<file path="src/rtl/logic_serial_ctrl_if.sv">
// logic_serial_ctrl_if: request/response bundle between ALU issue logic and the serial controller
interface logic_serial_ctrl_if #(parameter int WIDTH = 8);
  logic             req_valid;
  logic             req_ready;
  logic [2:0]       req_opsel;
  logic [WIDTH-1:0] req_a;
  logic [WIDTH-1:0] req_b;
  logic             req_cin;
  logic             rsp_valid;
  logic             rsp_ready;
  logic [WIDTH-1:0] rsp_result;
  logic             rsp_cout;
  logic             rsp_err;
  modport master (
    output req_valid, req_opsel, req_a, req_b, req_cin, rsp_ready,
    input  req_ready, rsp_valid, rsp_result, rsp_cout, rsp_err
  );
  modport slave (
    input  req_valid, req_opsel, req_a, req_b, req_cin, rsp_ready,
    output req_ready, rsp_valid, rsp_result, rsp_cout, rsp_err
  );
endinterface

</file>
<file path="src/rtl/logic_serial_ctrl.sv">
// logic_serial_ctrl: LSB-first bit-serial sequencer for the 1-bit logic slice; LSER_ROTATE_EN turns op 101 into rotate-left
module logic_serial_ctrl #(
  parameter  int WIDTH = 8,
  localparam int CNT_W = $clog2(WIDTH)
) (
  input  logic                 clk,
  input  logic                 rst_n,
  logic_serial_ctrl_if.slave   bus,
  output logic [2:0]           slice_opsel,
  output logic                 slice_op1,
  output logic                 slice_op2,
  output logic                 slice_cin,
  input  logic                 slice_result,
  input  logic                 slice_cout
);
  typedef enum logic [1:0] {IDLE, RUN, DONE} state_t;
  state_t state, state_nx;
  logic [2:0] op_q;
  logic [WIDTH-1:0] a_q, b_q, res_q;
  logic [CNT_W-1:0] idx;
  logic carry, cout_q, err_q, legal, last, init_carry, run;
  assign legal = bus.req_opsel inside {3'b000, 3'b001, 3'b010, 3'b011, 3'b101};
  assign last = idx == CNT_W'(WIDTH - 1);
  assign run = state == RUN;
`ifdef LSER_ROTATE_EN
  assign init_carry = bus.req_opsel == 3'b101 ? bus.req_a[WIDTH-1] : bus.req_cin;
`else
  assign init_carry = bus.req_cin;
`endif
  // State register; reset aborts any in-flight operation
  always_ff @(posedge clk or negedge rst_n)
    if (!rst_n) state <= IDLE;
    else state <= state_nx;
  // Next state plus handshake and slice drive; the slice only sees an opcode while running
  always_comb begin
    state_nx = state == IDLE ? (bus.req_valid ? (legal ? RUN : DONE) : IDLE)
             : state == RUN  ? (last ? DONE : RUN)
             : (bus.rsp_ready ? IDLE : DONE);
    bus.req_ready  = state == IDLE;
    bus.rsp_valid  = state == DONE;
    bus.rsp_result = res_q;
    bus.rsp_cout   = cout_q;
    bus.rsp_err    = err_q;
    slice_opsel    = run ? op_q : 3'b000;
    slice_op1      = run && a_q[idx];
    slice_op2      = run && b_q[idx];
    slice_cin      = run && carry;
  end
  // Operand latch at accept, then one result bit and carry captured per RUN cycle
  always_ff @(posedge clk or negedge rst_n)
    if (!rst_n) begin
      op_q   <= '0;
      a_q    <= '0;
      b_q    <= '0;
      res_q  <= '0;
      idx    <= '0;
      carry  <= 1'b0;
      cout_q <= 1'b0;
      err_q  <= 1'b0;
    end else if (state == IDLE && bus.req_valid) begin
      op_q   <= bus.req_opsel;
      a_q    <= bus.req_a;
      b_q    <= bus.req_b;
      res_q  <= '0;
      idx    <= '0;
      carry  <= init_carry;
      cout_q <= 1'b0;
      err_q  <= !legal;
    end else if (run) begin
      res_q[idx] <= slice_result;
      carry      <= slice_cout;
      idx        <= last ? idx : idx + 1'b1;
      cout_q     <= last ? slice_cout : cout_q;
    end else if (state == DONE && bus.rsp_ready) begin
      err_q <= 1'b0;
    end
endmodule
</file>
<file path="src/flat_wrapper.sv">
// flat-port wrapper written by rule: the top's interface ports become plain ports
module logic_serial_ctrl_flat 
#(
  parameter  int WIDTH = 8,
  localparam int CNT_W = $clog2(WIDTH)
)
  (clk, rst_n, slice_opsel, slice_op1, slice_op2, slice_cin, slice_result, slice_cout, bus_req_valid, bus_req_opsel, bus_req_a, bus_req_b, bus_req_cin, bus_rsp_ready, bus_req_ready, bus_rsp_valid, bus_rsp_result, bus_rsp_cout, bus_rsp_err);
  logic_serial_ctrl_if #(.WIDTH(WIDTH)) bus_i ();
  input  logic clk;
  input  logic rst_n;
  output logic [2:0] slice_opsel;
  output logic slice_op1;
  output logic slice_op2;
  output logic slice_cin;
  input  logic slice_result;
  input  logic slice_cout;
  input wire logic [$bits(bus_i.req_valid)-1:0] bus_req_valid;
  input wire logic [$bits(bus_i.req_opsel)-1:0] bus_req_opsel;
  input wire logic [$bits(bus_i.req_a)-1:0] bus_req_a;
  input wire logic [$bits(bus_i.req_b)-1:0] bus_req_b;
  input wire logic [$bits(bus_i.req_cin)-1:0] bus_req_cin;
  input wire logic [$bits(bus_i.rsp_ready)-1:0] bus_rsp_ready;
  output wire logic [$bits(bus_i.req_ready)-1:0] bus_req_ready;
  output wire logic [$bits(bus_i.rsp_valid)-1:0] bus_rsp_valid;
  output wire logic [$bits(bus_i.rsp_result)-1:0] bus_rsp_result;
  output wire logic [$bits(bus_i.rsp_cout)-1:0] bus_rsp_cout;
  output wire logic [$bits(bus_i.rsp_err)-1:0] bus_rsp_err;
  assign bus_i.req_valid = bus_req_valid;
  assign bus_i.req_opsel = bus_req_opsel;
  assign bus_i.req_a = bus_req_a;
  assign bus_i.req_b = bus_req_b;
  assign bus_i.req_cin = bus_req_cin;
  assign bus_i.rsp_ready = bus_rsp_ready;
  assign bus_req_ready = bus_i.req_ready;
  assign bus_rsp_valid = bus_i.rsp_valid;
  assign bus_rsp_result = bus_i.rsp_result;
  assign bus_rsp_cout = bus_i.rsp_cout;
  assign bus_rsp_err = bus_i.rsp_err;
  logic_serial_ctrl #(.WIDTH(WIDTH)) u_core (.clk(clk), .rst_n(rst_n), .bus(bus_i), .slice_opsel(slice_opsel), .slice_op1(slice_op1), .slice_op2(slice_op2), .slice_cin(slice_cin), .slice_result(slice_result), .slice_cout(slice_cout));
endmodule
</file>
<file path="config.mk">
export PLATFORM = ihp-sg13g2
export DESIGN_NAME = logic_serial_ctrl_flat
export DESIGN_NICKNAME = d
export VERILOG_FILES = /design/src/rtl/logic_serial_ctrl_if.sv /design/src/rtl/logic_serial_ctrl.sv /design/src/flat_wrapper.sv
export SDC_FILE = /design/constraint.sdc
export NUM_CORES = 1
export LEC_CHECK = 0
export BUFFER_PORTS_ARGS = -buffer_cell sg13g2_buf_2
export CAP_MARGIN = 10
export CORE_MARGIN = 24
export CORE_UTILIZATION = 53
export CTS_CLUSTER_DIAMETER = 40
export CTS_CLUSTER_SIZE = 6
export DETAILED_ROUTE_END_ITERATION = 7
export GPL_TIMING_DRIVEN = 0
export PLACE_DENSITY = 0.77
export SYNTH_ARGS = -nofsm -noshare
export SYNTH_HDL_FRONTEND = slang
export SYNTH_SLANG_ARGS = --single-unit
</file>
<file path="constraint.sdc">
create_clock -name clk -period 1.2 [get_ports clk]
set_input_delay 0.24 -clock clk [delete_from_list [all_inputs] [get_ports clk]]
set_output_delay 0.24 -clock clk [all_outputs]
set_load 0.02 [all_outputs]
</file>
* Word level (Yosys, flattened, before mapping) *
Index checks and enable logic that the tools add are counted.

operators by class
  add/subtract/negate cells = 1
  $lt $le $gt $ge = 2
  eq/ne operators = 9
  muxes and demuxes = 27
  reductions and logical operators = 16

operators by type and width
  kind                                                                    count
  8-bit 2-to-1 mux                                                        2
  2-bit 2-to-1 mux                                                        6
  3-bit 2-to-1 mux                                                        4
  1-bit 2-to-1 mux                                                        11
  8-bit bitwise mux                                                       1
  1-bit binary-select mux with 3-bit select                               2
  3-bit by 2-bit equality test with 1-bit output (second input constant)  2
  3-bit equality test (second input constant)                             2
  1-bit logical AND                                                       6
  2-bit AND reduction                                                     3
  2-bit nonzero test                                                      3
  5-bit nonzero test                                                      1
  3-bit by 4-bit < comparator with 1-bit output (second input constant)   1
  2-bit inequality test (second input constant)                           2
  3-bit by 1-bit adder with 3-bit output (second input constant)          1
  1-bit demux with 3-bit select                                           1
  3-bit by 1-bit equality test with 1-bit output (second input constant)  1
  3-bit by 1-bit >= comparator with 1-bit output (second input constant)  1
  3-bit zero test                                                         1
  2-bit by 1-bit equality test with 1-bit output (second input constant)  1
  2-bit equality test (second input constant)                             1
  2-bit zero test                                                         1
  1-bit zero test                                                         1

storage, ports and cells
  register bits = 35
  bits of input ports = 26
  output and inout port bits = 18
  word-level logic and storage cells = 64

* Depth between registers and ports, before layout *
Gate-level depths: netlist (run 1).

  word-level depth = 7
  depth in mapped cells = 5
  depth with buffers taken out = 4

* Worst setup path before layout (run 1) *
Ideal clock, no wire load.

  kind = register to output
  start = register u_core.idx[2]
  end = output slice_op2
  arrival time = 0.852 ns
  required time = 0.960 ns
  path slack = 0.108 ns
  cell stages (with the launch flop) = 6
  buffers on the path = 1
  cells stage by stage = dfrbpq_1 -> buf_1 -> nand2_1 -> o21ai_1 -> a221oi_1 -> o21ai_1

between the ends
  cells in the longest elaborated chain, start to end = 3

ends and longest elaborated chain
  item                                       line                     text
  start: declaration                         logic_serial_ctrl.sv:20  logic [CNT_W-1:0] idx;
  start signal: assignment                   logic_serial_ctrl.sv:72  idx <= last ? idx : idx + 1'b1;
  1-bit binary-select mux with 3-bit select  logic_serial_ctrl.sv:46  slice_op2 = run && b_q[idx];
  1-bit 2-to-1 mux (implied by the code)     logic_serial_ctrl.sv:46
  1-bit logical AND                          logic_serial_ctrl.sv:46
  end: declaration                           flat_wrapper.sv:13       output logic slice_op2;

No other way between the ends. The select of a mux whose other input is x is not followed.

* Worst setup path in the final report (run 1) *
Ends and elaborated chain as after synthesis.

==> results.toml, run 1 <==
[status]
status = "finished with violations"
violations = "setup timing"

[floorplan]
ioPinCount = 44
rows = 19
fp.dieArea_um2 = 15300
n_tap_cell = 0
core_area_um2 = 5410
start_util = 0.560
die_h_um = 124
die_x_um = 124

[critical_path]
cp_cell_sequence = "buf_8 -> buf_16 -> nand2_2 -> o21ai_1 -> a221oi_1 -> o21ai_1 -> buf_2"
cp-start-kind = "flip-flop"
r2r_setup_slack_ns = 0.02
timing.rr.start = "u_core.idx[0]"
critPathCaptureType = "output port"
cp.arrival_ns = 1.05
crit-reg2reg-capture = "u_core.bus.rsp_result[1]"
crit_slowest_cell = "dfrbpq_2"
critPathMaxStageDelay_ns = 0.20
reg2regPathDepth = 9
cp.required_ns = 0.96
critPathMaxFanout = 4
crit_top_cell = "o21ai_1"
cp-startpoint = "u_core.idx[2]"
criticalPathCategory = "flip-flop to output port"

[logic_synthesis]
netlist_instances = 142
synth_common_cells = "dfrbpq_1 (35), mux2_1 (29), and2_1 (15)"
ys_types = 24
yosys_warnings = 1
synth_area_leader_cell = "dfrbpq_1"
syn_nets = 168
ys_seq_area_frac = 0.566
synth.avg_cell_area_um2 = 21.4
synth_top_area_frac = 0.566
yosys_most_used_dff = "dfrbpq_1"
yosysMostFrequentCell = "dfrbpq_1"
yosys-top-cells-area = "dfrbpq_1 (57%), mux2_1 (17%), and2_1 (4.5%)"
netlist_area_um2 = 3030
synth_seq_cells = 35

[sta]
drv_fanout = 0
setup_viol = 2
rsz0062_at_grt = "true"
report.final.slew_viol_count = 0
post-route-period-util = 1.08
hold_ws_ns = 0.206
setup_slack_ns = -0.0905
max_freq_mhz = 775
skew_ns = 0.00877
hold_viol_final = 0
tightest_slew_ns = 0.243
slew_headroom = 0.903
final.min_clock_period_ns = 1.29

[worst_hold_path]
min_to = "u_core.a_q[3]"
min_path_cells = 2
hp-start = "bus_req_a[3]"
hold_path.class = "primary input to flip-flop"

[route]
vias = 1380
firstDrtPassIters = 4
metal3_length_um = 2650
drcViolationCount = 0
dr_wl_metal4_um = 172
drt-wirelength-per-cell_um = 29.2
metal2Wirelength_um = 3690
drt_iter0_drc = 54
avgViaCountPerCell = 6.19
routed_wl_um = 6500
ant_nets = 0

[finish]
final_cells = 223
drive_gt1_frac = 0.354
syn_to_final_growth_pct = 28.8
antennaDiodeCount = 0
nets = 246

[cts]
cts_made_buffers = 9
cts_tree = "done"
h-tree-depth = 3
clk_pin_slew_ns = 0.04
cts_buffer_depth = 2
clockRootBuffer = "buf_4"
ctsHoldBuffers = 0
clock_latency_ns = 0.23
cts.sinks = 35

[global_routing]
antenna_found_initial = 0
grt_pass1_vias = 1449
grt_start_max_net_pins = 9
grt-ovfl-total = 0
grtUsageTotal = 0.0585
grt_pass1_wl_um = 9760

[run]
maxCapViolCount = 0

[placed_design]
port_buffers = 43
gp_congestion = 0.507
placed_cells = 199
dp_hpwl_um = 4820

[power_and_ir_drop]
power_density_nw_per_um2 = 1230
p_leak_nw = 127
ir_worst_vdd_mv = 8.30
## worst max-delay path by stage
stage / end / slack (ns)
final: slice_op2 / -0.09
after global routing: slice_op2 / -0.14
after CTS: slice_op2 / -0.09
after detailed placement: slice_op2 / -0.13
after global placement: slice_op2 / -0.03
after floorplan: slice_op2 / 0.11
## power by group
group	internal, mW	total [mW]	switching, mW
Clock	0.287	0.573	0.286
Combinational	0.976	1.77	0.791
Sequential	2.26	2.45	0.192
## per-stage QoR
stage	area (µm²)	util	power [mW]	setup WS, ns	setup TNS [ns]
global route	3910	0.722	5.01	-0.140	-0.276
finish	3910	0.722	4.79	-0.0905	-0.128
detailed placement	3520	0.651	3.94	-0.129	-0.245
global placement	3420	0.632	3.81	-0.0302	-0.0526
floorplan	3030	-	3.43	0.108	0
CTS	3870	0.715	4.72	-0.0862	-0.131
## state kept, by name, indices dropped and copies added, names as in the netlist
| register | flops |
|---|---|
| u_core.state | 2 |
| u_core.bus.rsp_result | 8 |
| u_core.carry | 1 |
| u_core.b_q | 8 |
| u_core.bus.rsp_err | 1 |
| u_core.idx | 3 |
| u_core.a_q | 8 |
| u_core.op_q | 3 |
| u_core.bus.rsp_cout | 1 |
## cells in the final DEF (no fill, tap or decap), drive strengths merged, types with 2 or more instances in the layout
cell	netlist	routed
a21oi	6	6
a22oi	3	3
and2	15	15
buf	7	83
dfrbpq	35	35
inv	1	6
mux2	29	29
mux4	2	2
nand2	7	7
nand2b	8	8
nand3	7	7
nand3b	2	2
nor2	8	8
nor2b	2	2
nor3	2	2
o21ai	4	4
or2	2	2
## critical path: cells and delay by family (launching register included)
family	cells	cell delay, ns
flip-flops	1	0.20
AO/OA/AOI/OAI	3	0.31
AND/OR/NAND/NOR	1	0.04
buffers and inverters	3	0.29
## logic make-up (layout without fill, tap and decap cells)
kind of cell / count (synthesis) / after routing / synth area share
AO/OA/AOI/OAI: 15 / 15 / 0.0496
multiplexers: 31 / 31 / 0.199
AND/OR/NAND/NOR: 53 / 53 / 0.154
flip-flops: 35 / 35 / 0.566
buffers and inverters: 8 / 89 / 0.0317
## what timing repair did
item | in CTS | in global routing
resized for setup | 26 | 7
setup buffers | 12 | 1
setup endpoints to repair | 8 | 10
pin swaps | 6 | 4
## layout make-up
| type | instances | area, µm² |
|---|---|---|
| Sequential cell | 35 | 1720 |
| Timing Repair Buffer | 68 | 677 |
| Clock inverter | 5 | 27.2 |
| Inverter | 1 | 5.44 |
| Multi-Input combinational cell | 99 | 1260 |
| Clock buffer | 9 | 131 |
| Fill cell | 227 | 1510 |
| Buffer | 6 | 83.5 |
## routing by layer
layer / global-route usage / share of wire / up-vias
Metal2: 0.160 / 0.57 / 652
Metal1: - / - / 685
Metal4: 0 / 0.026 / 0
Metal3: 0.0830 / 0.41 / 43
Metal5: 0 / 0 / -
Note: power is estimated with default switching activity, not from simulation.
==> run 2, diff against run 1 <==
--- a/config.mk
+++ b/config.mk
@@ -13,6 +13,7 @@
 export CTS_CLUSTER_SIZE = 6
 export DETAILED_ROUTE_END_ITERATION = 7
 export GPL_TIMING_DRIVEN = 0
+export MAX_ROUTING_LAYER = Metal4
 export PLACE_DENSITY = 0.77
 export SYNTH_ARGS = -nofsm -noshare
 export SYNTH_HDL_FRONTEND = slang
==> run 2 against run 1 <==
Effect of this change:
- the run still ends with setup timing unresolved
- sequential share of layout area is the same
- sequential power barely moved
- highest routed layer unchanged
- via count fell by 0.87%
- largest cell class unchanged
- flip-flop and latch count is the same
- combinational power about the same
- critical path depth is the same
==> results.toml, run 2 (synthesized netlist as in run 1, its figures left out) <==
[global_routing]
grtUsageTotal = 0.0813
grt-ovfl-total = 0
grt_pass1_wl_um = 9780
grt_start_max_net_pins = 9
antenna_found_initial = 0
grt_pass1_vias = 1453

[sta]
hold_ws_ns = 0.207
final.min_clock_period_ns = 1.29
finalSetupTns_ns = -0.126
slew_headroom = 0.904
post-route-period-util = 1.07
tightest_slew_ns = 0.241
setup_slack_ns = -0.0892
max_freq_mhz = 776
report.final.slew_viol_count = 0
hold_viol_final = 0
skew_ns = 0.00801
rsz0062_at_grt = "true"
setup_viol = 2
drv_fanout = 0

[floorplan]
ioPinCount = 44
die_x_um = 124
start_util = 0.560
rows = 19
fp.dieArea_um2 = 15300
n_tap_cell = 0
core_area_um2 = 5410
die_h_um = 124

[critical_path]
critPathCaptureType = "output port"
cp-start-kind = "flip-flop"
criticalPathCategory = "flip-flop to output port"
cp.required_ns = 0.96
crit_slowest_cell = "dfrbpq_2"
cp.arrival_ns = 1.05
cp_top_family = "compound AO/OA/AOI/OAI gates"
critPathMaxStageDelay_ns = 0.20
cp_cell_sequence = "buf_8 -> buf_16 -> nand2_2 -> o21ai_1 -> a221oi_1 -> o21ai_1 -> buf_2"
crit_buf_inv = 3
crit_top_cell = "o21ai_1"
critPathMaxFanout = 4

[route]
drt_iter0_drc = 74
avgViaCountPerCell = 6.13
drcViolationCount = 0
drt-wirelength-per-cell_um = 29.2
routed_wl_um = 6510
firstDrtPassIters = 4
ant_nets = 0
vias = 1368

[placed_design]
dp_hpwl_um = 4820
gp_congestion = 0.630
port_buffers = 43

[finish]
final_cell_mix = "buf_2 (46), dfrbpq_1 (33), mux2_1 (29), buf_1 (18)"
nets = 246
antennaDiodeCount = 0
syn_to_final_growth_pct = 28.8
drive_gt1_frac = 0.354
final_common_cell = "buf_2"
fin_util = 0.722

[cts]
clockRootBuffer = "buf_4"
cts.sinks = 35
clock_latency_ns = 0.22
cts_made_buffers = 9
clk_pin_slew_ns = 0.04
cts_tree = "done"
cts_buffer_depth = 2
h-tree-depth = 3

[power_and_ir_drop]
power.total_mw = 4.78
ir_worst_vdd_mv = 8.24
power_density_nw_per_um2 = 1220
p_leak_nw = 127

[status]
status = "finished with violations"
violations = "setup timing"

[run]
maxCapViolCount = 0

[worst_hold_path]
hold_path.class = "primary input to flip-flop"
## run 2: layout make-up
class,count,area (µm²)
sequential,35,1720
fill,227,1510
multi-input combinational,99,1260
timing repair buffer,68,677
clock buffer,9,131
buffer,6,83.5
clock inverter,5,27.2
inverter,1,5.44
## run 2: metrics by stage
stage | std cells | cell area, µm² | worst slack, ns
floorplan | 142 | 3030 | 0.108
global placement | 185 | 3420 | -0.0302
detailed placement | 199 | 3520 | -0.129
CTS | 224 | 3870 | -0.0862
global route | 223 | 3910 | -0.138
finish | 223 | 3910 | -0.0892
## run 2: worst paths after layout
path                               start                  endpoint  slack (ns)  cells after the start
setup / recovery           u_core.idx[2]                 slice_op2       -0.09                      7
hold / removal              bus_req_a[3]             u_core.a_q[3]        0.21                      2
setup reg to reg           u_core.idx[0]  u_core.bus.rsp_result[1]        0.04                      9
hold reg to reg             u_core.carry              u_core.carry        0.30                      2
max in group asynchronous          rst_n  u_core.bus.rsp_result[0]        0.31                      4
min in group asynchronous          rst_n             u_core.idx[1]        0.31                      2
## run 2: routing by layer
metal | up-vias | GRT usage | routed length [µm]
Metal1 | 685 | - | -
Metal2 | 645 | 0.160 | 3690
Metal3 | 38 | 0.0830 | 2650
Metal4 | 0 | 0 | 167
Metal5 | - | - | 0
## run 2: power by group
group          total [mW]  internal (mW)  switching [mW]
registers            2.45           2.26           0.191
clock network       0.571          0.287           0.284
logic                1.77          0.976           0.789
## run 2: repair_timing
action | CTS | global route
endpoints found under the setup margin | 8 | 10
hold buffers | 0 | 0
hold endpoints to repair | 0 | 0
pin swaps | 6 | 4
resized for setup | 26 | 7
setup buffers | 12 | 1
## run 2: worst register-to-register path, stage delays in order (launching register included)
cell and delay, ns:
dfrbpq_1 0.19, buf_2 0.09, buf_8 0.09, nand2b_2 0.06, buf_1 0.09, buf_1 0.06
buf_1 0.12, nor3_2 0.10, mux2_1 0.18, and2_1 0.08
